This design was run with modified .lib files in place of the original ASAP7 PDK's. Gate delays, capacitances and power were changed (see the excerpt below), so these are not the results of the original ASAP7. The PDK's .lef, .gds and wire RC files are unchanged.

[config.mk]
export PLATFORM = asap7
export DESIGN_NAME = instruction_fetch_unit
export DESIGN_NICKNAME = d
export VERILOG_FILES = /design/src/rtl/mips_fetch_pkg.sv /design/src/rtl/next_pc_gen.sv /design/src/rtl/instruction_fetch_unit.sv
export SDC_FILE = /design/constraint.sdc
export NUM_CORES = 1
export LEC_CHECK = 0
export BC_NLDM_LIB_FILES = /design/modified/asap7sc7p5t_AO_RVT_FF_nldm_211120.lib /design/modified/asap7sc7p5t_INVBUF_RVT_FF_nldm_220122.lib /design/modified/asap7sc7p5t_OA_RVT_FF_nldm_211120.lib /design/modified/asap7sc7p5t_SIMPLE_RVT_FF_nldm_211120.lib /design/modified/asap7sc7p5t_SEQ_RVT_FF_nldm_220123.lib
export BUFFER_PORTS_ARGS = -buffer_cell BUFx2_ASAP7_75t_R
export CELL_PAD_IN_SITES_DETAIL_PLACEMENT = 0
export CELL_PAD_IN_SITES_GLOBAL_PLACEMENT = 1
export CORE_MARGIN = 2.5
export CORE_UTILIZATION = 41
export CORNER = BC
export CTS_CLUSTER_DIAMETER = 30
export DETAILED_ROUTE_END_ITERATION = 8
export GPL_ROUTABILITY_DRIVEN = 1
export PLACE_DENSITY = 0.87
export RECOVER_POWER = 100
export REMOVE_ABC_BUFFERS = 1
export SYNTH_ARGS = -nofsm -noshare
export SYNTH_HDL_FRONTEND = slang
export SYNTH_SLANG_ARGS = --single-unit
[constraint.sdc]
# times in ps, capacitances in fF
create_clock -name Clk -period 460 [get_ports Clk]
set_input_delay 92 -clock Clk [delete_from_list [all_inputs] [get_ports Clk]]
set_output_delay 92 -clock Clk [all_outputs]
set_load 5 [all_outputs]
[src/rtl/mips_fetch_pkg.sv]
// rtl/mips_fetch_pkg.sv - shared types and constants for the MIPS fetch stage
package mips_fetch_pkg;

   localparam int INSTR_W = 32;
   localparam int JIDX_W  = 26;
   localparam logic [INSTR_W-1:0] DEFAULT_RESET_PC = 32'h0000_0000;

   typedef enum logic {
      REQ  = 1'b0,
      WAIT = 1'b1
   } fetch_state_t;

endpackage

[src/rtl/next_pc_gen.sv]
// rtl/next_pc_gen.sv - branch/jump target computation and redirect select
module next_pc_gen
   import mips_fetch_pkg::*;
(
   input  logic               branch,
   input  logic               jump,
   input  logic [INSTR_W-1:0] branch_base,
   input  logic [INSTR_W-1:0] branch_imm,
   input  logic [JIDX_W-1:0]  jump_index,
   output logic               redirect,
   output logic [INSTR_W-1:0] target
);

   logic [INSTR_W-1:0] branch_target;
   logic [INSTR_W-1:0] jump_target;

   assign branch_target = branch_base + {branch_imm[29:0], 2'b00};
   assign jump_target   = {branch_base[31:28], jump_index, 2'b00};

   // Jump has priority when decode raises both in one cycle.
   assign target   = jump ? jump_target : branch_target;
   assign redirect = branch | jump;

endmodule

[src/rtl/instruction_fetch_unit.sv]
// rtl/instruction_fetch_unit.sv - PC, single-outstanding imem fetch and IF/ID buffer
module instruction_fetch_unit
   import mips_fetch_pkg::*;
#(
   parameter logic [INSTR_W-1:0] RESET_PC = DEFAULT_RESET_PC
)
(
   input  logic               Clk,
   input  logic               ResetN,
   output logic               ImemReq,
   output logic [INSTR_W-1:0] ImemAddr,
   input  logic               ImemReady,
   input  logic               ImemRspValid,
   input  logic [INSTR_W-1:0] ImemRspData,
   input  logic               Branch,
   input  logic               Jump,
   input  logic [INSTR_W-1:0] BranchBase,
   input  logic [INSTR_W-1:0] BranchImm,
   input  logic [JIDX_W-1:0]  JumpIndex,
   output logic               IfidValid,
   input  logic               IfidReady,
   output logic [INSTR_W-1:0] IfidInstr,
   output logic [INSTR_W-1:0] IfidPCplus4
);

   fetch_state_t       state, state_nxt;
   logic [INSTR_W-1:0] pc, pc_nxt;
   logic [INSTR_W-1:0] req_pc, req_pc_nxt;
   logic               kill, kill_nxt;
   logic               valid_nxt;
   logic [INSTR_W-1:0] instr_nxt, pc4_nxt;
   logic               redirect;
   logic [INSTR_W-1:0] target;
   logic               accept;

   next_pc_gen u_next_pc_gen (
      .branch      (Branch),
      .jump        (Jump),
      .branch_base (BranchBase),
      .branch_imm  (BranchImm),
      .jump_index  (JumpIndex),
      .redirect    (redirect),
      .target      (target)
   );

   // Only request into a buffer that is empty or draining this cycle.
   assign ImemReq  = ResetN && (state == REQ) && (!IfidValid || IfidReady);
   assign ImemAddr = pc;
   assign accept   = ImemReq && ImemReady;

   always_comb begin
      state_nxt  = state;
      pc_nxt     = pc;
      req_pc_nxt = req_pc;
      kill_nxt   = kill;
      valid_nxt  = IfidValid;
      instr_nxt  = IfidInstr;
      pc4_nxt    = IfidPCplus4;

      if (IfidValid && IfidReady) valid_nxt = 1'b0;

      case (state)
         REQ: begin
            if (accept) begin
               req_pc_nxt = pc;
               pc_nxt     = pc + 32'd4;
               state_nxt  = WAIT;
               kill_nxt   = redirect;
            end
         end
         WAIT: begin
            if (ImemRspValid) begin
               state_nxt = REQ;
               kill_nxt  = 1'b0;
               if (!kill && !redirect) begin
                  valid_nxt = 1'b1;
                  instr_nxt = ImemRspData;
                  pc4_nxt   = req_pc + 32'd4;
               end
            end else if (redirect) begin
               kill_nxt = 1'b1;
            end
         end
         default: state_nxt = REQ;
      endcase

      // A redirect flushes the buffer and wins over any sequential PC update.
      if (redirect) begin
         pc_nxt    = target;
         valid_nxt = 1'b0;
      end
   end

   always_ff @(posedge Clk or negedge ResetN) begin
      if (!ResetN) begin
         state       <= REQ;
         pc          <= RESET_PC;
         req_pc      <= '0;
         kill        <= 1'b0;
         IfidValid   <= 1'b0;
         IfidInstr   <= '0;
         IfidPCplus4 <= '0;
      end else begin
         state       <= state_nxt;
         pc          <= pc_nxt;
         req_pc      <= req_pc_nxt;
         kill        <= kill_nxt;
         IfidValid   <= valid_nxt;
         IfidInstr   <= instr_nxt;
         IfidPCplus4 <= pc4_nxt;
      end
   end

endmodule

[asap7_excerpts/config.mk]
# Some lines of asap7/config.mk
# The design's config.mk overrides what is set with ?=.
export DONT_USE_CELLS          = *x1p*_ASAP7* *xp*_ASAP7*
export DONT_USE_CELLS          += SDF* ICG*
export IO_PLACER_H             ?= M4
export IO_PLACER_V             ?= M5
export PLACE_DENSITY ?= 0.60
export MIN_ROUTING_LAYER       ?= M2
export MIN_CLK_ROUTING_LAYER   ?= M4
export MAX_ROUTING_LAYER       ?= M7
[asap7_excerpts/tech.lef]
# Some lines of asap7/lef/asap7_tech_1x_201209.lef
LAYER M1
  TYPE ROUTING ;
  DIRECTION VERTICAL ;
  PITCH 0.036 ;
  WIDTH 0.018 ;
END M1
LAYER M2
  TYPE ROUTING ;
  DIRECTION HORIZONTAL ;
  WIDTH 0.018 ;
  PITCH 0.045 0.036 ;
END M2
LAYER M3
  TYPE ROUTING ;
  DIRECTION VERTICAL ;
  PITCH 0.036 ;
  WIDTH 0.018 ;
END M3
LAYER M4
  TYPE ROUTING ;
  DIRECTION HORIZONTAL ;
  PITCH 0.048 ;
  WIDTH 0.024 ;
END M4
LAYER M5
  TYPE ROUTING ;
  DIRECTION VERTICAL ;
  PITCH 0.048 ;
  WIDTH 0.024 ;
END M5
LAYER M6
  TYPE ROUTING ;
  DIRECTION HORIZONTAL ;
  PITCH 0.064 ;
  WIDTH 0.032 ;
END M6
LAYER M7
  TYPE ROUTING ;
  DIRECTION VERTICAL ;
  PITCH 0.064 ;
  WIDTH 0.032 ;
  TYPE ROUTING ;
  DIRECTION VERTICAL ;
END M7
# Some lines of asap7/lef/asap7sc7p5t_28_R_1x_220121a.lef
SITE asap7sc7p5t
  CLASS CORE ;
  SIZE 0.054 BY 0.270 ;
END asap7sc7p5t
[asap7_excerpts/setRC.tcl]
# Some lines of asap7/setRC.tcl
# kohm/um and fF/um, for estimates until the routed wires are extracted.
set_layer_rc -layer M2 -resistance 4.62311E-02 -capacitance 1.84542E-01
set_layer_rc -layer M3 -resistance 3.63251E-02 -capacitance 1.53955E-01
set_layer_rc -layer M4 -resistance 2.03083E-02 -capacitance 1.89434E-01
set_layer_rc -layer M5 -resistance 1.93005E-02 -capacitance 1.71593E-01
set_layer_rc -layer M6 -resistance 1.18619E-02 -capacitance 1.76146E-01
set_layer_rc -layer M7 -resistance 1.25311E-02 -capacitance 1.47030E-01
set_wire_rc -signal -resistance 3.23151E-02 -capacitance 1.73323E-01
set_wire_rc -clock -resistance 5.13971E-02 -capacitance 1.44549E-01
[asap7_excerpts/modified/cells.lib]
/* Modified .lib (not the original ASAP7 values) */
/* An excerpt, not the whole library; the values are the modified ones that the flow read. It holds,
   for a selection of cell families, the type with the most total area after synthesis (run 1). It
   also covers part of the worst setup path after layout (run 1). Some of that path's arcs have
   their delay table, with only the index points near the path's slews and loads. Where several
   tables fit an arc's edges, the slowest sets its delay; tables that set no delay on this path are
   left out. Further tables are examples, with their first few index points only. All files have the
   units and conditions of the first. Everything else is left out. */
/* /design/modified/asap7sc7p5t_AO_RVT_FF_nldm_211120.lib (modified) */
library (asap7sc7p5t_AO_RVT_FF_nldm_211120) {
  delay_model : table_lookup;
  capacitive_load_unit (1,ff);
  leakage_power_unit : "1pW";
  time_unit : "1ps";
  voltage_unit : "1V";
  nom_voltage : 0.77;
  lu_table_template (delay_template_7x7_x1) {
    variable_1 : input_net_transition;
    variable_2 : total_output_net_capacitance;
  }
  power_lut_template (power_template_7x7_x1) {
    variable_1 : input_transition_time;
    variable_2 : total_output_net_capacitance;
  }
  cell (AO21x1_ASAP7_75t_R) {
    area : 0.08748;
    leakage_power () {
      value : 150.908;
    }
    pin (Y) {
      direction : output;
      function : "(A1 * A2) + (B)";
      internal_power () {
        related_pin : "B";
        when : "(!A1 * !A2)";
        rise_power (power_template_7x7_x1) {
          index_1 ("5, 10");
          index_2 ("0.72, 1.44, 2.88");
          values ( \
            "0.0959135, 0.100426, 0.104339", \
            "0.0913081, 0.0950211, 0.0990713" \
          );
        }
      }
    }
    pin (A1) {
      direction : input;
      capacitance : 0.725409;
    }
    pin (A2) {
      direction : input;
      capacitance : 0.741982;
    }
    pin (B) {
      direction : input;
      capacitance : 0.742322;
    }
  }
  cell (AOI21x1_ASAP7_75t_R) {
    area : 0.11664;
    pin (Y) {
      direction : output;
      function : "(!A1 * !B) + (!A2 * !B)";
      timing () {
        related_pin : "B";
        timing_sense : negative_unate;
        timing_type : combinational;
        when : "(A1 * !A2)";
        cell_rise (delay_template_7x7_x1) {
          index_1 ("10, 20, 40");
          index_2 ("0.36, 0.72, 1.44");
          values ( \
            "6.44002, 7.23567, 8.77008", \
            "8.09352, 9.15544, 11.0838", \
            "10.3539, 11.7221, 14.2567" \
          );
        }
      }
    }
    pin (A1) {
      direction : input;
      capacitance : 1.45055;
    }
    pin (A2) {
      direction : input;
      capacitance : 1.27503;
    }
    pin (B) {
      direction : input;
      capacitance : 1.4527;
    }
  }
}
/* /design/modified/asap7sc7p5t_INVBUF_RVT_FF_nldm_220122.lib (modified) */
library (asap7sc7p5t_INVBUF_RVT_FF_nldm_211120) {
  lu_table_template (delay_template_7x7_x1) {
    variable_1 : input_net_transition;
    variable_2 : total_output_net_capacitance;
  }
  cell (BUFx2_ASAP7_75t_R) {
    area : 0.0729;
    leakage_power () {
      value : 91.3275;
    }
    pin (Y) {
      direction : output;
      function : "A";
      timing () {
        related_pin : "A";
        timing_sense : positive_unate;
        timing_type : combinational;
        cell_fall (delay_template_7x7_x1) {
          index_1 ("5, 10");
          index_2 ("11.52, 23.04, 46.08, 92.16");
          values ( \
            "19.5086, 29.4681, 49.2883, 88.871", \
            "20.6987, 30.6692, 50.4827, 90.0654" \
          );
        }
      }
    }
    pin (A) {
      direction : input;
      capacitance : 0.698221;
    }
  }
  cell (INVx1_ASAP7_75t_R) {
    area : 0.04374;
    leakage_power () {
      value : 59.6876;
    }
    pin (Y) {
      direction : output;
      function : "!A";
      timing () {
        related_pin : "A";
        timing_sense : negative_unate;
        timing_type : combinational;
        cell_rise (delay_template_7x7_x1) {
          index_1 ("5, 10");
          index_2 ("0.72, 1.44, 2.88");
          values ( \
            "5.19954, 7.1766, 11.048", \
            "6.6792, 8.86013, 12.7141" \
          );
        }
      }
    }
    pin (A) {
      direction : input;
      capacitance : 0.642693;
    }
  }
}
/* /design/modified/asap7sc7p5t_OA_RVT_FF_nldm_211120.lib (modified) */
library (asap7sc7p5t_OA_RVT_FF_nldm_211120) {
  lu_table_template (delay_template_7x7_x1) {
    variable_1 : input_net_transition;
    variable_2 : total_output_net_capacitance;
  }
  cell (OA211x2_ASAP7_75t_R) {
    area : 0.11664;
    pin (Y) {
      direction : output;
      function : "(A1 * B * C) + (A2 * B * C)";
      timing () {
        related_pin : "B";
        timing_sense : positive_unate;
        timing_type : combinational;
        when : "(A1 * A2 * C)";
        cell_fall (delay_template_7x7_x1) {
          index_1 ("40, 80, 160");
          index_2 ("2.88, 5.76, 11.52");
          values ( \
            "35.2789, 39.3092, 46.0583", \
            "45.5403, 49.7677, 56.6275", \
            "60.4524, 65.0382, 72.3123" \
          );
        }
      }
    }
    pin (A1) {
      direction : input;
      capacitance : 0.573636;
    }
    pin (A2) {
      direction : input;
      capacitance : 0.604644;
    }
    pin (B) {
      direction : input;
      capacitance : 0.463238;
    }
    pin (C) {
      direction : input;
      capacitance : 0.474097;
    }
  }
  cell (OA21x2_ASAP7_75t_R) {
    area : 0.10206;
    leakage_power () {
      value : 107.738;
    }
    pin (Y) {
      direction : output;
      function : "(A1 * B) + (A2 * B)";
    }
    pin (A1) {
      direction : input;
      capacitance : 0.655458;
    }
    pin (A2) {
      direction : input;
      capacitance : 0.687399;
    }
    pin (B) {
      direction : input;
      capacitance : 0.6745;
    }
  }
}
/* /design/modified/asap7sc7p5t_SIMPLE_RVT_FF_nldm_211120.lib (modified) */
library (asap7sc7p5t_SIMPLE_RVT_FF_nldm_250407) {
  lu_table_template (delay_template_7x7) {
    variable_1 : input_net_transition;
    variable_2 : total_output_net_capacitance;
  }
  power_lut_template (power_template_7x7) {
    variable_1 : input_transition_time;
    variable_2 : total_output_net_capacitance;
  }
  cell (AND2x2_ASAP7_75t_R) {
    area : 0.08748;
    cell_leakage_power : 140.74;
    leakage_power () {
      value : 140.74;
    }
    pin (Y) {
      direction : output;
      function : "(A * B)";
      timing () {
        related_pin : "A";
        timing_sense : positive_unate;
        timing_type : combinational;
        cell_rise (delay_template_7x7) {
          index_1 ("5, 10, 20");
          index_2 ("1.44, 2.88");
          values ( \
            "10.9948, 12.8775", \
            "11.7287, 13.6096", \
            "13.0384, 14.9293" \
          );
        }
      }
    }
    pin (A) {
      direction : input;
      capacitance : 0.706909;
    }
    pin (B) {
      direction : input;
      capacitance : 0.721264;
    }
  }
  cell (MAJx2_ASAP7_75t_R) {
    area : 0.13122;
    cell_leakage_power : 210.489;
    leakage_power () {
      value : 210.489;
    }
    pin (Y) {
      direction : output;
      function : "(A * B) + (A * C) + (B * C)";
      timing () {
        related_pin : "A";
        timing_sense : positive_unate;
        timing_type : combinational;
        cell_rise (delay_template_7x7) {
          index_1 ("5, 10, 20");
          index_2 ("1.44, 2.88, 5.76");
          values ( \
            "10.8848, 12.5688, 15.4497", \
            "11.8308, 13.5122, 16.386", \
            "13.7021, 15.3785, 18.2457" \
          );
        }
      }
    }
    pin (A) {
      direction : input;
      capacitance : 0.574277;
    }
    pin (B) {
      direction : input;
      capacitance : 1.08811;
    }
    pin (C) {
      direction : input;
      capacitance : 0.937042;
    }
  }
  cell (NAND2x1_ASAP7_75t_R) {
    area : 0.08748;
    cell_leakage_power : 71.5623;
    leakage_power () {
      value : 71.5623;
    }
    pin (Y) {
      direction : output;
      function : "(!A) + (!B)";
      timing () {
        related_pin : "B";
        timing_sense : negative_unate;
        timing_type : combinational;
        cell_fall (delay_template_7x7) {
          index_1 ("160, 320");
          index_2 ("11.52, 23.04, 46.08");
          values ( \
            "47.0332, 71.8206, 110.022", \
            "59.0074, 92.058, 141.922" \
          );
        }
      }
    }
    pin (A) {
      direction : input;
      capacitance : 1.30557;
    }
    pin (B) {
      direction : input;
      capacitance : 1.30747;
    }
  }
  cell (NOR2x1_ASAP7_75t_R) {
    area : 0.08748;
    cell_leakage_power : 88.5347;
    leakage_power () {
      value : 88.5347;
    }
    pin (Y) {
      direction : output;
      function : "(!A * !B)";
      timing () {
        related_pin : "A";
        timing_sense : negative_unate;
        timing_type : combinational;
        cell_rise (delay_template_7x7) {
          index_1 ("5, 10");
          index_2 ("0.72, 1.44");
          values ( \
            "7.34494, 9.38989", \
            "8.66425, 10.7745" \
          );
        }
      }
    }
    pin (A) {
      direction : input;
      capacitance : 0.958707;
    }
    pin (B) {
      direction : input;
      capacitance : 0.971687;
    }
  }
  cell (OR3x1_ASAP7_75t_R) {
    area : 0.08748;
    cell_leakage_power : 138.333;
    leakage_power () {
      value : 138.333;
    }
    pin (Y) {
      direction : output;
      function : "(A) + (B) + (C)";
      timing () {
        related_pin : "A";
        timing_sense : positive_unate;
        timing_type : combinational;
        cell_rise (delay_template_7x7) {
          index_1 ("5, 10");
          index_2 ("0.72, 1.44, 2.88");
          values ( \
            "7.68886, 9.2909, 12.2937", \
            "8.77199, 10.3761, 13.3846" \
          );
        }
      }
    }
    pin (A) {
      direction : input;
      capacitance : 0.797508;
    }
    pin (B) {
      direction : input;
      capacitance : 0.748088;
    }
    pin (C) {
      direction : input;
      capacitance : 0.788447;
    }
  }
  cell (TIEHIx1_ASAP7_75t_R) {
    area : 0.04374;
    cell_leakage_power : 1.15025;
    leakage_power () {
      value : 1.15025;
    }
    pin (H) {
      direction : output;
      function : "1";
    }
  }
  cell (XOR2x2_ASAP7_75t_R) {
    area : 0.16038;
    cell_leakage_power : 160.874;
    leakage_power () {
      value : 160.874;
    }
    pin (Y) {
      direction : output;
      function : "(A * !B) + (!A * B)";
      timing () {
        related_pin : "A";
        timing_sense : non_unate;
        timing_type : combinational;
        cell_rise (delay_template_7x7) {
          index_1 ("5, 10, 20");
          index_2 ("1.44, 2.88, 5.76");
          values ( \
            "18.7767, 20.8782, 24.4554", \
            "19.9694, 22.0742, 25.6508", \
            "22.0438, 24.1503, 27.7291" \
          );
        }
      }
      internal_power () {
        related_pin : "B";
        rise_power (power_template_7x7) {
          index_1 ("5, 10");
          index_2 ("1.44, 2.88, 5.76");
          values ( \
            "1.29957, 1.31315, 1.33554", \
            "1.28727, 1.30358, 1.3213" \
          );
        }
      }
    }
    pin (A) {
      direction : input;
      capacitance : 1.22487;
    }
    pin (B) {
      direction : input;
      capacitance : 1.33054;
    }
  }
}
/* /design/modified/asap7sc7p5t_SEQ_RVT_FF_nldm_220123.lib (modified) */
library (asap7sc7p5t_SEQ_RVT_FF_nldm_220123) {
  lu_table_template (delay_template_7x7) {
    variable_1 : input_net_transition;
    variable_2 : total_output_net_capacitance;
  }
  power_lut_template (passive_power_template_7x1) {
    variable_1 : input_transition_time;
  }
  cell (DFFASRHQNx1_ASAP7_75t_R) {
    area : 0.37908;
    leakage_power () {
      value : 350.835;
    }
    pin (QN) {
      direction : output;
      function : "IQN";
      timing () {
        related_pin : "CLK";
        timing_sense : non_unate;
        timing_type : rising_edge;
        cell_rise (delay_template_7x7) {
          index_1 ("5, 10, 20");
          index_2 ("0.72, 1.44, 2.88");
          values ( \
            "26.969, 29.5473, 33.8029", \
            "28.0751, 30.6607, 34.9184", \
            "30.0518, 32.6377, 36.895" \
          );
        }
      }
    }
    pin (CLK) {
      direction : input;
      capacitance : 0.558499;
      internal_power () {
        when : "(!D * !RESETN * !SETN * !QN)";
        rise_power (passive_power_template_7x1) {
          index_1 ("5, 10, 20");
          values ( \
            "0.404745, 0.398889, 0.393216" \
          );
        }
      }
    }
    pin (D) {
      direction : input;
      capacitance : 0.692006;
    }
    pin (RESETN) {
      direction : input;
      capacitance : 0.891229;
    }
    pin (SETN) {
      direction : input;
      capacitance : 1.29255;
    }
    ff (IQN,IQNN) {
      clear : "!SETN";
      clocked_on : "CLK";
      next_state : "!D";
      preset : "!RESETN";
    }
  }
}
# results with the modified .lib
Cells and area after synthesis (run 1), for the excerpt's cell types
Cells by type
  DFFASRHQNx1: number 131, area 49.659 µm²
  AO21x1: number 104, area 9.098 µm²
  XOR2x2: number 54, area 8.661 µm²
  AND2x2: number 78, area 6.823 µm²
  OA21x2: number 62, area 6.328 µm²
  NAND2x1: number 69, area 6.036 µm²
  INVx1: number 114, area 4.986 µm²
  MAJx2: number 26, area 3.412 µm²
  BUFx2: number 41, area 2.989 µm²
  OR3x1: number 25, area 2.187 µm²
  AOI21x1: number 10, area 1.166 µm²
  OA211x2: number 9, area 1.050 µm²
  NOR2x1: number 8, area 0.700 µm²
  TIEHIx1: number 1, area 0.044 µm²
  types not in the excerpt (29): number 235, area 27.542 µm²
  all cells: number 967, area 130.681 µm²

Worst setup path after layout (run 1), arc by arc
With extracted wires. A load is pins plus wire; the timer also models wire resistance, so a delay can differ from the table's value at that load.
Launch
  kind: input -> register
  input arrival: 92.0 ps
Arcs
  BUFx2: pins A->Y, edges fall->fall, input wire delay 0.4 ps, slew at the input 1.2 ps, fanout 31, load capacitance 32.06 fF, cell delay 27.9 ps
  OA211x2: pins B->Y, edges fall->fall, input wire delay 4.0 ps, slew at the input 71.4 ps, fanout 3, load capacitance 2.91 fF, cell delay 43.3 ps
  NAND2x1: pins B->Y, edges fall->rise, input wire delay 0.2 ps, slew at the input 14.3 ps, fanout 38, load capacitance 42.45 fF, cell delay 82.8 ps
  NAND2x1: pins B->Y, edges rise->fall, input wire delay 5.6 ps, slew at the input 213.7 ps, fanout 21, load capacitance 19.97 fF, cell delay 64.8 ps
  OA211x2: pins C->Y, edges fall->fall, input wire delay 14.4 ps, slew at the input 123.4 ps, fanout 1, load capacitance 1.55 fF, cell delay 53.5 ps
  AOI21x1: pins B->Y, edges fall->rise, input wire delay 0.1 ps, slew at the input 12.9 ps, fanout 1, load capacitance 0.73 fF, cell delay 7.8 ps
At the end point
  arrival: 396.9 ps
  required time: 494.6 ps
  setup slack: 97.7 ps

# results with the modified .lib
==> metrics list, run 1 <==
* TritonCTS clock tree: done
- After clock tree synthesis, the clock-pin slew on the worst setup and hold paths is 9 ps.
- CTS placed an instance of BUFx4_ASAP7_75t_R at the clock tree root.
- Area of the die: 522 µm²
- In this run the tightest slew margin relative to its limit is -44.0%.
- The total count of hold-check failures in the final report is 0.
* Maximum fanout along the worst path: 38
* Initial standard-cell utilization of the core: 41.9%
- STA classifies the critical path startpoint as an input port.
- Final critical delay including setup and external delays: 362 ps
- Routability congestion estimate: 0.565
* Failing checks: capacitance limit, slew limit
- The detail route stage leaves a number of antenna-violating nets equal to 0.
* Synth cell types: 43
- The later pin in the worst-skew pair is clocked with a latency of 50 ps.
* Number of iterations in the first detailed-routing pass: 4
* M2 track utilization from global routing: 16.7%
- Max Fclk: 2760 MHz
- Hold bufs inserted after CTS: 0
- In this run the core area contains 65 standard-cell rows.
* CTS max path bufs: 2
- The flow ran to the end, but the final reports show violations.
* Maximum Capacitance Violations: 1
- Post-layout worst setup margin: 97.7 ps
- In the final layout, the share of cells above drive strength 1 is 41.1%.
* Detail Placement HPWL: 2760 µm
- Maximum number of pins on one net before global-route repair: 103
- GR Overflow Total: 0
- Die height: 22.9 µm
* DRT Wirelength: 3460 µm
- Worst Hold Class: flip-flop to flip-flop
- After layout, the design draws a total of 2.35 mW.
- Nature of the critical path endpoint: flip-flop
- Peak supply drop: 4.66 mV
- GR peak layer: M2
- Post-CTS sizing: 0
- Post-Syn Area per Cell: 0.135 µm²
* Area delta synth->final: 22.5%
- Post-route DRC: 0
* Synthesized area: 131 µm²
- For this design, the sink count on the clock tree is 131.
* Clock Skews: 4.29 ps
* Top-level port count: 227
* Finish-stage setup viols: 0
* Worst Setup Path Type: input port to flip-flop
- Cells after Synth: 967
- For the worst setup path, the data required time is 495 ps.
- Port-buffer cells: 224
- Wire length of the first global-routing pass: 5200 µm
* Sum of negative setup slack: 0 ps
- Total power density per cell area: 14700 nW/µm²
* Max-slew violations: 87
- After the last flow step, the layout net total stands at 1436.
* Via count of the first global-routing pass: 9211
* Deepest level of the CTS H-tree: 4
* Number of buffers created by CTS: 17
- For this run, the number of Yosys warnings is 1.
- After detailed routing, the average wire length per cell comes to 2.39 µm.
- Overall routing resource usage: 7.82%
* Final design area excluding fillers: 160 µm²
* Number of vias per cell after detailed routing: 7.06
* Most used flip-flop cell after synthesis: DFFASRHQNx1_ASAP7_75t_R
- CORE AREA: 312 µm²
- CP arrival: 397 ps
- 0 antenna diodes ended up in the layout.
- Before CTS, the worst setup slack after placement is 114 ps.
- Sequential elements use 38.0% of the synthesized area.
- The synthesized design contains 131 register bits.
- In this run the static leakage power is 124 nW.
* Post-route clock period utilization: 78.8%
* Setup repair after global routing missed its margin: no
- In the global route stage, M4 resource usage came out at 4.84%.
- Overall via count from detail_route: 10200
- In this run the horizontal extent of the chip is 22.9 µm.
- After synthesis, the share of flip-flops with an asynchronous set or reset is 100%.
- For the pin with the worst max-slew slack, the measured transition is 461 ps.
- Total placed instance area: 154 µm²
* M3 usage: 13.6%
- Drt initial violations: 216
- The number of setup buffers added after CTS is 0.
## metrics by stage
step | utilization, % | cells | hold WS [ps]
floorplan | - | 1055 | 29.4
global placement | 49.5 | 1417 | 31.6
detailed placement | 49.5 | 1417 | 32.5
CTS | 51.5 | 1449 | 32.6
global route | 51.3 | 1449 | 34.2
finish | 51.3 | 1449 | 32.9
## cell families (layout without fill, tap and decap cells)
| kind of cell | Yosys count | count (layout) | share of synthesized area [%] |
|---|---|---|---|
| other cells | 1 | 131 | 0.0335 |
| fa+ha+maj | 27 | 27 | 2.77 |
| simple gates | 311 | 311 | 21.8 |
| xor+xnor | 68 | 68 | 8.36 |
| flops | 131 | 131 | 38.0 |
| compound gates | 273 | 273 | 22.8 |
| buf+inv | 156 | 378 | 6.17 |
## final timing paths
| path | start | end | slack, ps | cells past startpoint |
|---|---|---|---|---|
| worst max-delay path | ResetN | ImemAddr[2]$_DFFE_PN0P_ | 98 | 6 |
| worst max register to register | req_pc[2]$_DFFE_PN0P_ | IfidPCplus4[31]$_DFFE_PN0P_ | 143 | 9 |
| max in group asynchronous | ResetN | IfidPCplus4[13]$_DFFE_PN0P_ | 208 | 2 |
| worst min register to register | ImemAddr[6]$_DFFE_PN0P_ | ImemAddr[6]$_DFFE_PN0P_ | 33 | 1 |
| worst min-delay path | ImemAddr[6]$_DFFE_PN0P_ | ImemAddr[6]$_DFFE_PN0P_ | 33 | 1 |
| min in group asynchronous | ResetN | IfidInstr[14]$_DFFE_PN0P_ | 57 | 1 |
## power breakdown
part / total [mW] / internal, mW / leakage, nW / switching, mW
logic: 0.921 / 0.416 / 90.5 / 0.505
registers: 0.793 / 0.699 / 27.6 / 0.0940
clock network: 0.634 / 0.436 / 6.21 / 0.197
## per-layer routing
metal  wire length [µm]  share of wire [%]
M2                 1290                 37
M3                 1460                 42
M4                  484                 14
M5                  226                6.5
M6                    0                  0
M7                    0                  0
## registers in the layout, indices dropped and copies added, names as in the netlist
name,count
IfidInstr,32
IfidPCplus4,32
state,1
ImemAddr,32
req_pc,32
kill,1
IfidValid,1
## synth_stat cells, drive strengths merged (8+ instances only)
cell       number  area share (%)
DFFASRHQN     131              38
INV           114             3.8
AO21          105             7.0
AND2           78             5.2
AND3           69             4.6
NAND2          69             4.6
OA21           62             4.8
XOR2           54             6.6
BUF            42             2.4
OR3            30             2.2
MAJ            26             2.6
OAI21          24             2.1
OR2            21             1.5
AO221          16             1.8
AO32           14             1.2
XNOR2          14             1.7
AOI22          11             1.2
OR5            11            0.99
AND4           10            0.78
AOI21          10            0.89
NOR2            9            0.65
OA211           9            0.80
AO22            8            0.80
OR4             8            0.65
## critical path, stage by stage
cell and delay [ps]:
BUFx2_ASAP7_75t_R 28, OA211x2_ASAP7_75t_R 43, NAND2x1_ASAP7_75t_R 83, NAND2x1_ASAP7_75t_R 65, OA211x2_ASAP7_75t_R 54, AOI21x1_ASAP7_75t_R 8
## layout by cell type, fill, tap and decap left out, types with 4 or more instances in the layout
master | netlist | routed
TIEHIx1_ASAP7_75t_R | 1 | 131
AO221x1_ASAP7_75t_R | 16 | 16
OR5x1_ASAP7_75t_R | 10 | 11
AND2x2_ASAP7_75t_R | 78 | 78
AO21x1_ASAP7_75t_R | 104 | 104
AND3x1_ASAP7_75t_R | 69 | 69
AO22x1_ASAP7_75t_R | 8 | 8
XOR2x2_ASAP7_75t_R | 54 | 54
OAI21x1_ASAP7_75t_R | 24 | 24
OR2x2_ASAP7_75t_R | 19 | 19
NAND2x1_ASAP7_75t_R | 69 | 69
INVx1_ASAP7_75t_R | 114 | 116
AO31x2_ASAP7_75t_R | 4 | 4
MAJx2_ASAP7_75t_R | 26 | 26
BUFx2_ASAP7_75t_R | 41 | 229
BUFx10_ASAP7_75t_R | 0 | 16
XNOR2x2_ASAP7_75t_R | 13 | 13
AO32x1_ASAP7_75t_R | 14 | 14
OR4x1_ASAP7_75t_R | 6 | 8
AOI22x1_ASAP7_75t_R | 11 | 11
AOI21x1_ASAP7_75t_R | 10 | 10
NOR2x1_ASAP7_75t_R | 8 | 8
BUFx12_ASAP7_75t_R | 0 | 6
OR3x1_ASAP7_75t_R | 25 | 25
OA211x2_ASAP7_75t_R | 9 | 9
AOI211x1_ASAP7_75t_R | 4 | 4
OA21x2_ASAP7_75t_R | 62 | 62
OR3x4_ASAP7_75t_R | 4 | 4
AND4x1_ASAP7_75t_R | 10 | 10
DFFASRHQNx1_ASAP7_75t_R | 131 | 131
## cell type report
type	count	area [µm²]
clock buffer	27	5.73
inverter	114	4.99
clock inverter	5	0.365
fill	1747	152
tap	130	3.79
multi-input combinational	679	72.9
sequential	131	49.7
timing repair buffer	232	17.0
tie	131	5.73
No activity file was read; power rests on OpenSTA's default activity.
==> run 2, diff against run 1 <==
- CORE_UTILIZATION: 41 -> 40
- PLACE_DENSITY: 0.87 -> 0.89
- clock period: 460 -> 310 ps (I/O delays scaled with it)
# results with the modified .lib
==> run 2 against run 1 <==
Net effect:
- the run still ends with capacitance limit, slew limit unresolved
- critical path type is now flip-flop to flip-flop
- total power rose by 46%
- count of clock-buffer cells in the layout fell by 7
- clock power increased by 40%
- routed wire length is 0.87% higher
- setup slack got worse by 84 ps
- sequential power is 48% higher
- register-to-register slack worse by 130 ps
- via count up 0.85%
==> metrics list, run 2 (synthesized netlist as in run 1, its figures left out) <==
* Status: finished, violations left
- Failing checks: capacitance limit, slew limit
* Finish-stage setup viols: 0 (unchanged)
- The detailed-route wire length per cell was 2.39 µm (+0.31%).
- The CTS buffer count is 17 (unchanged).
- The worst hold path begins at ImemRspValid.
* Total number of clock tree sinks: 131 (unchanged)
- The site row count is 66 (+1.5%).
- The worst supply voltage drop on vdd came to 5.88 mV (+26%).
- The first-pass detailed-route iteration total was 4 (unchanged).
- The antenna diode count was 0 (unchanged).
- The HPWL reported at the end of detailed placement came to 2790 µm (+1.2%).
* Wire length of the first global-routing pass: 5230 µm (+0.64%)
- After layout, the worst path uses 95.5% of the clock period.
* Worst Setup Path Type: flip-flop to flip-flop
* Critical Path RT: 347 ps (-148 ps)
- The worst setup path is launched from a flip-flop.
- Maximum number of pins on one net before global-route repair: 132 (+28%)
- Number of vias per cell after detailed routing: 7.08 (+0.30%)
- Static leakage power: 125 nW (+0.71%)
- The detailed-route DRC error count came to 0 (unchanged).
- Critical Path Start: req_pc[4]$_DFFE_PN0P_
- The library cell used most frequently in the layout, excluding fill and tap cells, is BUFx2_ASAP7_75t_R.
- The total via count in the routed design came to 10300 (+0.85%).
- The residual overflow from global routing came to 0 (unchanged).
- The die outline height came to 23.1 µm (+0.97%).
* Max Fclk: 3380 MHz
- Top-level port count: 227 (unchanged)
* Via count of the first global-routing pass: 9287 (+0.83%)
- Reg-to-reg critical path startpoint: req_pc[4]$_DFFE_PN0P_
- Maximum Capacitance Violations: 1 (unchanged)
* M4 Routed Length: 464 µm (-4.1%)
* Clock latency on the worst-skew pair: 52 ps (+2 ps)
* Final hold violations: 0 (unchanged)
- The number of input and output port buffers inserted came to 224 (unchanged).
- Final critical delay including setup and external delays: 296 ps
- The min-delay analysis places its worst path in the category input port to flip-flop.
- The placer's final routability congestion estimate is 0.562 (-0.39%).
* Hold slack final: 20.9 ps (-12.0 ps)
* Number of placed cells counting well taps: 1425 (+0.56%)
- Counting stages on the worst path, the most repeated cell is OR5x1_ASAP7_75t_R.
- CTS max path bufs: 2 (unchanged)
* Number of nets with antenna violations after routing: 0 (unchanged)
- Die W: 23.1 µm (+0.97%)
- The number of buffers inserted by hold repair at cts is 0 (unchanged).
- The core outline area was 321 µm² (+3.1%).
- The path with the worst hold slack has its endpoint at state$_DFF_PN0_.
- The filler cell count in the final layout is 1758 (+0.63%).
- In the layout the commonest cells are BUFx2_ASAP7_75t_R (232), DFFASRHQNx1_ASAP7_75t_R (131), TIEHIx1_ASAP7_75t_R (131).
- M3 routed WL: 1490 µm (+2.5%)
- Count of placed standard cells in the final layout, fillers left out: 1457 (+0.55%)
* Normalized max-slew margin: -22.2% (+22 points)
* Slew @ Worst Pin: 391 ps (-69.7 ps)
* DRT M2 WL: 1310 µm (+1.2%)
- From synthesis to final layout, the design area changed by 23.8%.
- NumNets Final: 1442 (+0.42%)
- The aggregate global-route resource usage was 7.75% (-0.063 points).
- The number of post-CTS setup repair buffers was 0 (unchanged).
- The worst setup path is captured at a flip-flop.
- The length in cells of the worst reg-to-reg path came to 9 (unchanged).
- Ratio of cells with drive above 1 in the final layout: 41.4% (+0.34 points)
* Setup repair after global routing missed its margin: no
- The power density normalized to cell area was 21300 nW/µm² (+45%).
- The area of the die was 532 µm² (+1.9%).
- The tree is rooted in a BUFx4_ASAP7_75t_R.
- The clock input transition at the sequential cells of the worst setup and hold paths was 13 ps (+3 ps).
- Maximum fanout along the worst path: 6 (-84%)
* Drt initial violations: 212 (-1.9%)
- Cells traversed along the worst timing path: OR4x1 -> OR5x1 -> OR5x1 -> OR4x1 -> OR5x1 -> OR3x1 -> NOR2x2 -> XNOR2x1 -> AO21x2
- Worst setup slack for register-to-register paths: 14 ps (-129 ps)
- Max-slew violations: 132 (+52%)
- The critical path's largest stage delay was 40 ps (-42 ps).
* Initial standard-cell utilization of the core: 40.7% (-1.3 points)
* DRT Wirelength: 3490 µm (+0.87%)
- The number of gates resized after cts is 0 (unchanged).
- Clock Skews: 6.23 ps (+1.94 ps)
* Crit path max-delay cell type: OR5x1_ASAP7_75t_R
- Top metal layer carrying routed signals: M5
- TritonCTS clock tree: done
- In this run the critical register-to-register path is captured at IfidPCplus4[31]$_DFFE_PN0P_.
- Deepest level of the CTS H-tree: 4 (unchanged)
- The cell depth of the worst min-delay path was 2 (+1).
- The arrival time at the worst endpoint is 333 ps (-64 ps).
[run 2: cell count changes in the layout (fill, tap and decap cells not counted), sizes merged]
cell,change
BUF,-1
CKINVDC,+7
[run 2: worst max path at each step]
stage / endpoint
2_1_floorplan: IfidPCplus4[3]$_DFFE_PN0P_
3_3_place_gp: IfidPCplus4[31]$_DFFE_PN0P_
3_5_place_dp: IfidPCplus4[31]$_DFFE_PN0P_
4_1_cts: IfidPCplus4[31]$_DFFE_PN0P_
5_1_grt: IfidPCplus4[31]$_DFFE_PN0P_
6_report: IfidPCplus4[31]$_DFFE_PN0P_
[run 2: routing by layer]
layer	vias to the layer above	global-route usage [%]
M1	3894	-
M4	139	4.63
M2	5683	17.1
M7	-	0
M6	0	0
M5	0	3.23
M3	601	13.5
[run 2: stage by stage]
step | power (mW) | cell area, µm² | worst slack (ps) | TNS (ps) | util [%]
after global placement | 2.56 | 155 | 26.6 | 0 | 48.2
final | 3.44 | 162 | 14.0 | 0 | 50.3
after CTS | 3.46 | 162 | 20.6 | 0 | 50.4
after floorplan | 2.18 | 133 | -118 | -8758 | -
after global routing | 3.54 | 162 | 7.33 | 0 | 50.3
after detailed placement | 2.57 | 155 | 25.4 | 0 | 48.2
[run 2: worst max-delay path, delay by kind of cell (launching register included)]
family | cells | cell delay [ps]
compound gates | 1 | 13
xor+xnor | 1 | 13
flops | 1 | 40
simple gates | 7 | 211
[run 2: area by class of cell]
cell class / instances / area (µm²) / share of cell area, %
multi-input combinational: 679 / 72.9 / 45.0
sequential: 131 / 49.7 / 30.7
timing repair buffer: 238 / 17.4 / 10.8
tie: 131 / 5.73 / 3.54
inverter: 114 / 4.99 / 3.08
clock buffer: 20 / 4.42 / 2.73
tap: 132 / 3.85 / 2.38
clock inverter: 12 / 2.81 / 1.74
[run 2: power breakdown]
group | internal (mW) | switching, mW
Combinational | 0.621 | 0.756
Clock | 0.542 | 0.347
Sequential | 1.04 | 0.136
Total | 2.20 | 1.24
==> run 3, diff against run 2 <==
- PLACE_DENSITY: 0.89 -> 0.88
- SYNTH_HIERARCHICAL: default -> 1
- SYNTH_MINIMUM_KEEP_SIZE: default -> 0
# results with the modified .lib
==> run 3 against run 2 <==
Net effect:
- the run ends with capacitance limit unresolved
- synthesized cell count grew 2.7%
- clock power grew 5.2%
- clock skew shrank 0.067 ps
- via count shrank 3.4%
- routed wire length shrank 6.9%
- cell count grew 1.9%
- hold slack gained 4.0 ps
- largest power group unchanged
- highest routed layer unchanged
==> metrics list, run 3 <==
- The run finished, with violations left.
- Failing checks: capacitance limit
- The clock power share was 26.6% (+0.7 points).
* Count of placed standard cells in the final layout, fillers left out: 1484 (+1.9%)
- Share of the core filled with cells: 50.4% (+0.061 points)
- Number of placed cells counting well taps: 1453 (+2.0%)
- The number of failing setup endpoints in the final timing report was 0 (unchanged).
- Switch share: 34.1% (-1.9 points)
- TritonCTS built the clock tree.
- Total of fill cells in the finished design: 1743 (-0.85%)
- The CTS buffer count is 17 (unchanged).
- The startpoint identified for the worst hold timing path is IfidReady.
- Normalized max-slew margin: 18.5% (+41 points)
- The clock latency on the worst-skew pair came to 51 ps (about the same).
- The power after layout came to 3.52 mW (+2.3%).
- The clock input transition at the sequential cells of the worst setup and hold paths was 9 ps (-4 ps).
- Max-slew violations: 0 (-100%)
- Peak supply drop: 5.78 mV (-1.6%)
- The measured slew at the worst slew-check pin was 261 ps (-130 ps).
- Deepest level of the CTS H-tree: 4 (unchanged)
- Total placed instance area: 157 µm² (+1.3%)
- The count of pins on the block boundary was 227 (unchanged).
* Worst setup slack for register-to-register paths: 63 ps (+49 ps)
* Sum of negative setup slack: 0 ps (unchanged)
- Overall via count from detail_route: 9964 (-3.4%)
* Number of nets with antenna violations after routing: 0 (unchanged)
- Area delta synth->final: 22.9%
* Number of core rows: 66 (unchanged)
* Leading cell type in the layout, fill and taps excluded: BUFx2_ASAP7_75t_R
* FF+latch area: 49.7 µm² (unchanged)
* Most frequent cells in the layout: BUFx2_ASAP7_75t_R (234), AND2x2_ASAP7_75t_R (142), AO21x1_ASAP7_75t_R (132)
* Xor-xnor portion of the synthesized cell area: 9.95% (+1.6 points)
* Static leakage power: 129 nW (+2.9%)
* Hold Path Depth: 3 (+1)
* Post-layout worst setup margin: 63.2 ps (+49.2 ps)
- The share of synthesized registers carrying an async set or reset is 100% (unchanged).
- The required time of the worst setup path came to 346 ps (about the same).
- Post-CTS setup buffer count: 0 (unchanged)
- Post-route clock period utilization: 79.6% (-16 points)
* Wire length of the first global-routing pass: 4910 µm (-6.1%)
* Maximum Capacitance Violations: 1 (unchanged)
- Cells traversed along the worst timing path: OA211x2 -> NAND2x1 -> BUFx6f -> OA21x2
* Number of diodes: 0 (unchanged)
* DRT Wirelength: 3250 µm (-6.9%)
- The arithmetic-cell share of the synthesized area counting full adders, half adders and majority gates was 2.23% (-0.53 points).
* Most common cell in the synthesized netlist: AND2x2_ASAP7_75t_R
* Final hold violations: 0 (unchanged)
- CTS placed an instance of BUFx4_ASAP7_75t_R at the clock tree root.
- The area share of the largest cell type after synthesis came to 37.4% (-0.55 points).
- Post-Syn Area per Cell: 0.134 µm² (-1.2%)
* Number of vias per cell after detailed routing: 6.71 (-5.2%)
* Nature of the critical path endpoint: flip-flop
- The highest achievable clock rate came to 4050 MHz (+20%).
* Total power density per cell area: 21600 nW/µm² (+1.5%)
- Total number of clock tree sinks: 131 (unchanged)
* CORE AREA: 323 µm² (+0.60%)
- Post-CTS sizing: 0 (unchanged)
* Critical R2R Capture: req_pc[20]$_DFFE_PN0P_
- CP arrival: 283 ps (-50 ps)
- The critical path's largest stage delay is 84 ps (+44 ps).
- Synth cell types: 39 (-9.3%)
* Cell type with the largest total area after synthesis: DFFASRHQNx1_ASAP7_75t_R
- The maximum number of pins on one net before global-route repair came to 94 (-29%).
- Synthesized area: 133 µm² (+1.5%)
* Maximum fanout along the worst path: 40 (+34)
* Worst Setup Path Type: flip-flop to flip-flop
* Crit path max-delay cell type: NAND2x1_ASAP7_75t_R
* Hold Path Sink: IfidValid$_DFF_PN0_
- The maximum count of clock buffers along a single path is 2 (unchanged).
* Port-buffer cells: 224 (unchanged)
- The number of buffers inserted by hold repair at cts is 0 (unchanged).
* Combinational power share: 39.7% (-0.4 points)
- The post-route cell area came to 163 µm² (+0.72%).
- Initial standard-cell utilization of the core: 41.0% (+0.35 points)
- Startpoint kind of the worst setup timing path: flip-flop
- GR Overflow Total: 0 (unchanged)
- The combined area of the multi-input logic cells is 74.8 µm² (+2.7%).
* Final critical delay including setup and external delays: 247 ps (-49.2 ps)
- The switching power summed over all nets was 1.20 mW (-3.3%).
* List of most frequent post-synthesis cells: AND2x2_ASAP7_75t_R (142), AO21x1_ASAP7_75t_R (132), DFFASRHQNx1_ASAP7_75t_R (131)
- The share of cells above drive strength 1 is 44.7% (+3.3 points).
* Reg-to-reg critical path startpoint: state$_DFF_PN0_
* Overall routing resource usage: 7.17% (-0.58 points)
- The cell internal power dissipation was 2.32 mW (+5.4%).
- The placer's final routability congestion estimate came to 0.549 (-2.5%).
- Drt initial violations: 208 (-1.9%)
- After synthesis, the largest family of logic cells by area is simple AND/OR/NAND/NOR gates.
- Synth Register Bits: 131 (unchanged)
* Clock Skews: 6.17 ps (-0.0674 ps)
- The detailed-route wire length per cell came to 2.19 µm (-8.6%).
- Die height: 23.2 µm (+0.58%)
* Synth Warn #: 33 (+32)
* Most used flip-flop cell after synthesis: DFFASRHQNx1_ASAP7_75t_R
- The length in cells of the worst reg-to-reg path was 4 (-5).
- Number of iterations in the first detailed-routing pass: 4 (unchanged)
- The post-synthesis compound-gate area fraction came to 21.1% (-1.7 points).
- The die extent in x came to 23.2 µm (+0.58%).
* Setup repair after global routing missed its margin: no
- Area of the die: 539 µm² (+1.2%)
- Cells after Synth: 993 (+2.7%)
- Via count of the first global-routing pass: 9052 (-2.5%)
- NumNets Final: 1470 (+1.9%)
* Simple logic cell fraction of the synthesized area: 23.1% (+1.3 points)
- Pre-CTS setup slack: 45.1 ps (+19.6 ps)
- The min-delay analysis places its worst path in the category input port to flip-flop.
- Post-route DRC: 0 (unchanged)
- The sequential group share of total power came to 33.7% (-0.4 points).
* Detail Placement HPWL: 2690 µm (-3.7%)
* Hold slack final: 24.9 ps (+3.97 ps)
* Synth area leaders: DFFASRHQNx1_ASAP7_75t_R (37%), AND2x2_ASAP7_75t_R (9.4%), AO21x1_ASAP7_75t_R (8.7%)
- Proportion of synthesized chip area in sequential cells: 37.4% (-0.55 points)
-- run 3: cell types whose count changed after synthesis, moves of 13 or more --
cell and change:
AND2x2_ASAP7_75t_R +64, AND3x1_ASAP7_75t_R -44, AO21x1_ASAP7_75t_R +28, AO32x1_ASAP7_75t_R -13, NAND2x1_ASAP7_75t_R -15, OR4x1_ASAP7_75t_R +25
-- run 3: power groups by stage --
| stage | logic, mW | clock network (mW) | registers [mW] |
|---|---|---|---|
| detailed placement | 1.41 | 0 | 1.19 |
| floorplan | 1.03 | 0 | 1.18 |
| finish | 1.40 | 0.935 | 1.18 |
| global placement | 1.41 | 0 | 1.19 |
| CTS | 1.42 | 0.944 | 1.18 |
| global route | 1.46 | 0.964 | 1.19 |
-- run 3: cell families (layout without fill, tap and decap cells) --
| kind of cell | after synthesis | in the layout |
|---|---|---|
| AO/OA/AOI/OAI | 266 | 266 |
| XOR/XNOR | 82 | 82 |
| adder cells (fa/ha/maj) | 22 | 22 |
| buffers and inverters | 154 | 383 |
| flip-flops | 131 | 131 |
| other | 1 | 131 |
| AND/OR/NAND/NOR | 337 | 337 |
-- run 3: cell type report --
class                           count  share of cell area [%]
Inverter                          113                    3.03
Sequential cell                   131                    30.5
Clock buffer                       23                    3.30
Tie cell                          131                    3.52
Timing Repair Buffer              239                    10.8
Multi-Input combinational cell    707                    45.9
Clock inverter                      8                   0.564
Tap cell                          132                    2.36
-- run 3: worst max path at each step --
stage,startpoint,endpoint,cells past startpoint
floorplan,Jump,IfidPCplus4[22]$_DFFE_PN0P_,6
global placement,BranchBase[2],ImemAddr[30]$_DFFE_PN0P_,13
detailed placement,BranchBase[2],ImemAddr[30]$_DFFE_PN0P_,13
CTS,BranchBase[2],ImemAddr[30]$_DFFE_PN0P_,13
global route,state$_DFF_PN0_,req_pc[8]$_DFFE_PN0P_,4
finish,state$_DFF_PN0_,req_pc[20]$_DFFE_PN0P_,4
-- run 3: critical path, delay by kind of cell (launching register included) --
kind | cells | cell delay, ps
flip-flops | 1 | 38
AO/OA/AOI/OAI | 2 | 55
buffers and inverters | 1 | 32
AND/OR/NAND/NOR | 1 | 84
-- run 3: layer usage --
layer  vias to the layer above  wire length (µm)  global-route usage [%]
M1                        3922                 -                       -
M6                           0                 0                       0
M3                         558              1480                    13.7
M2                        5347              1220                    15.3
M5                           0               187                    2.94
M7                           -                 0                       0
M4                         137               359                    3.32
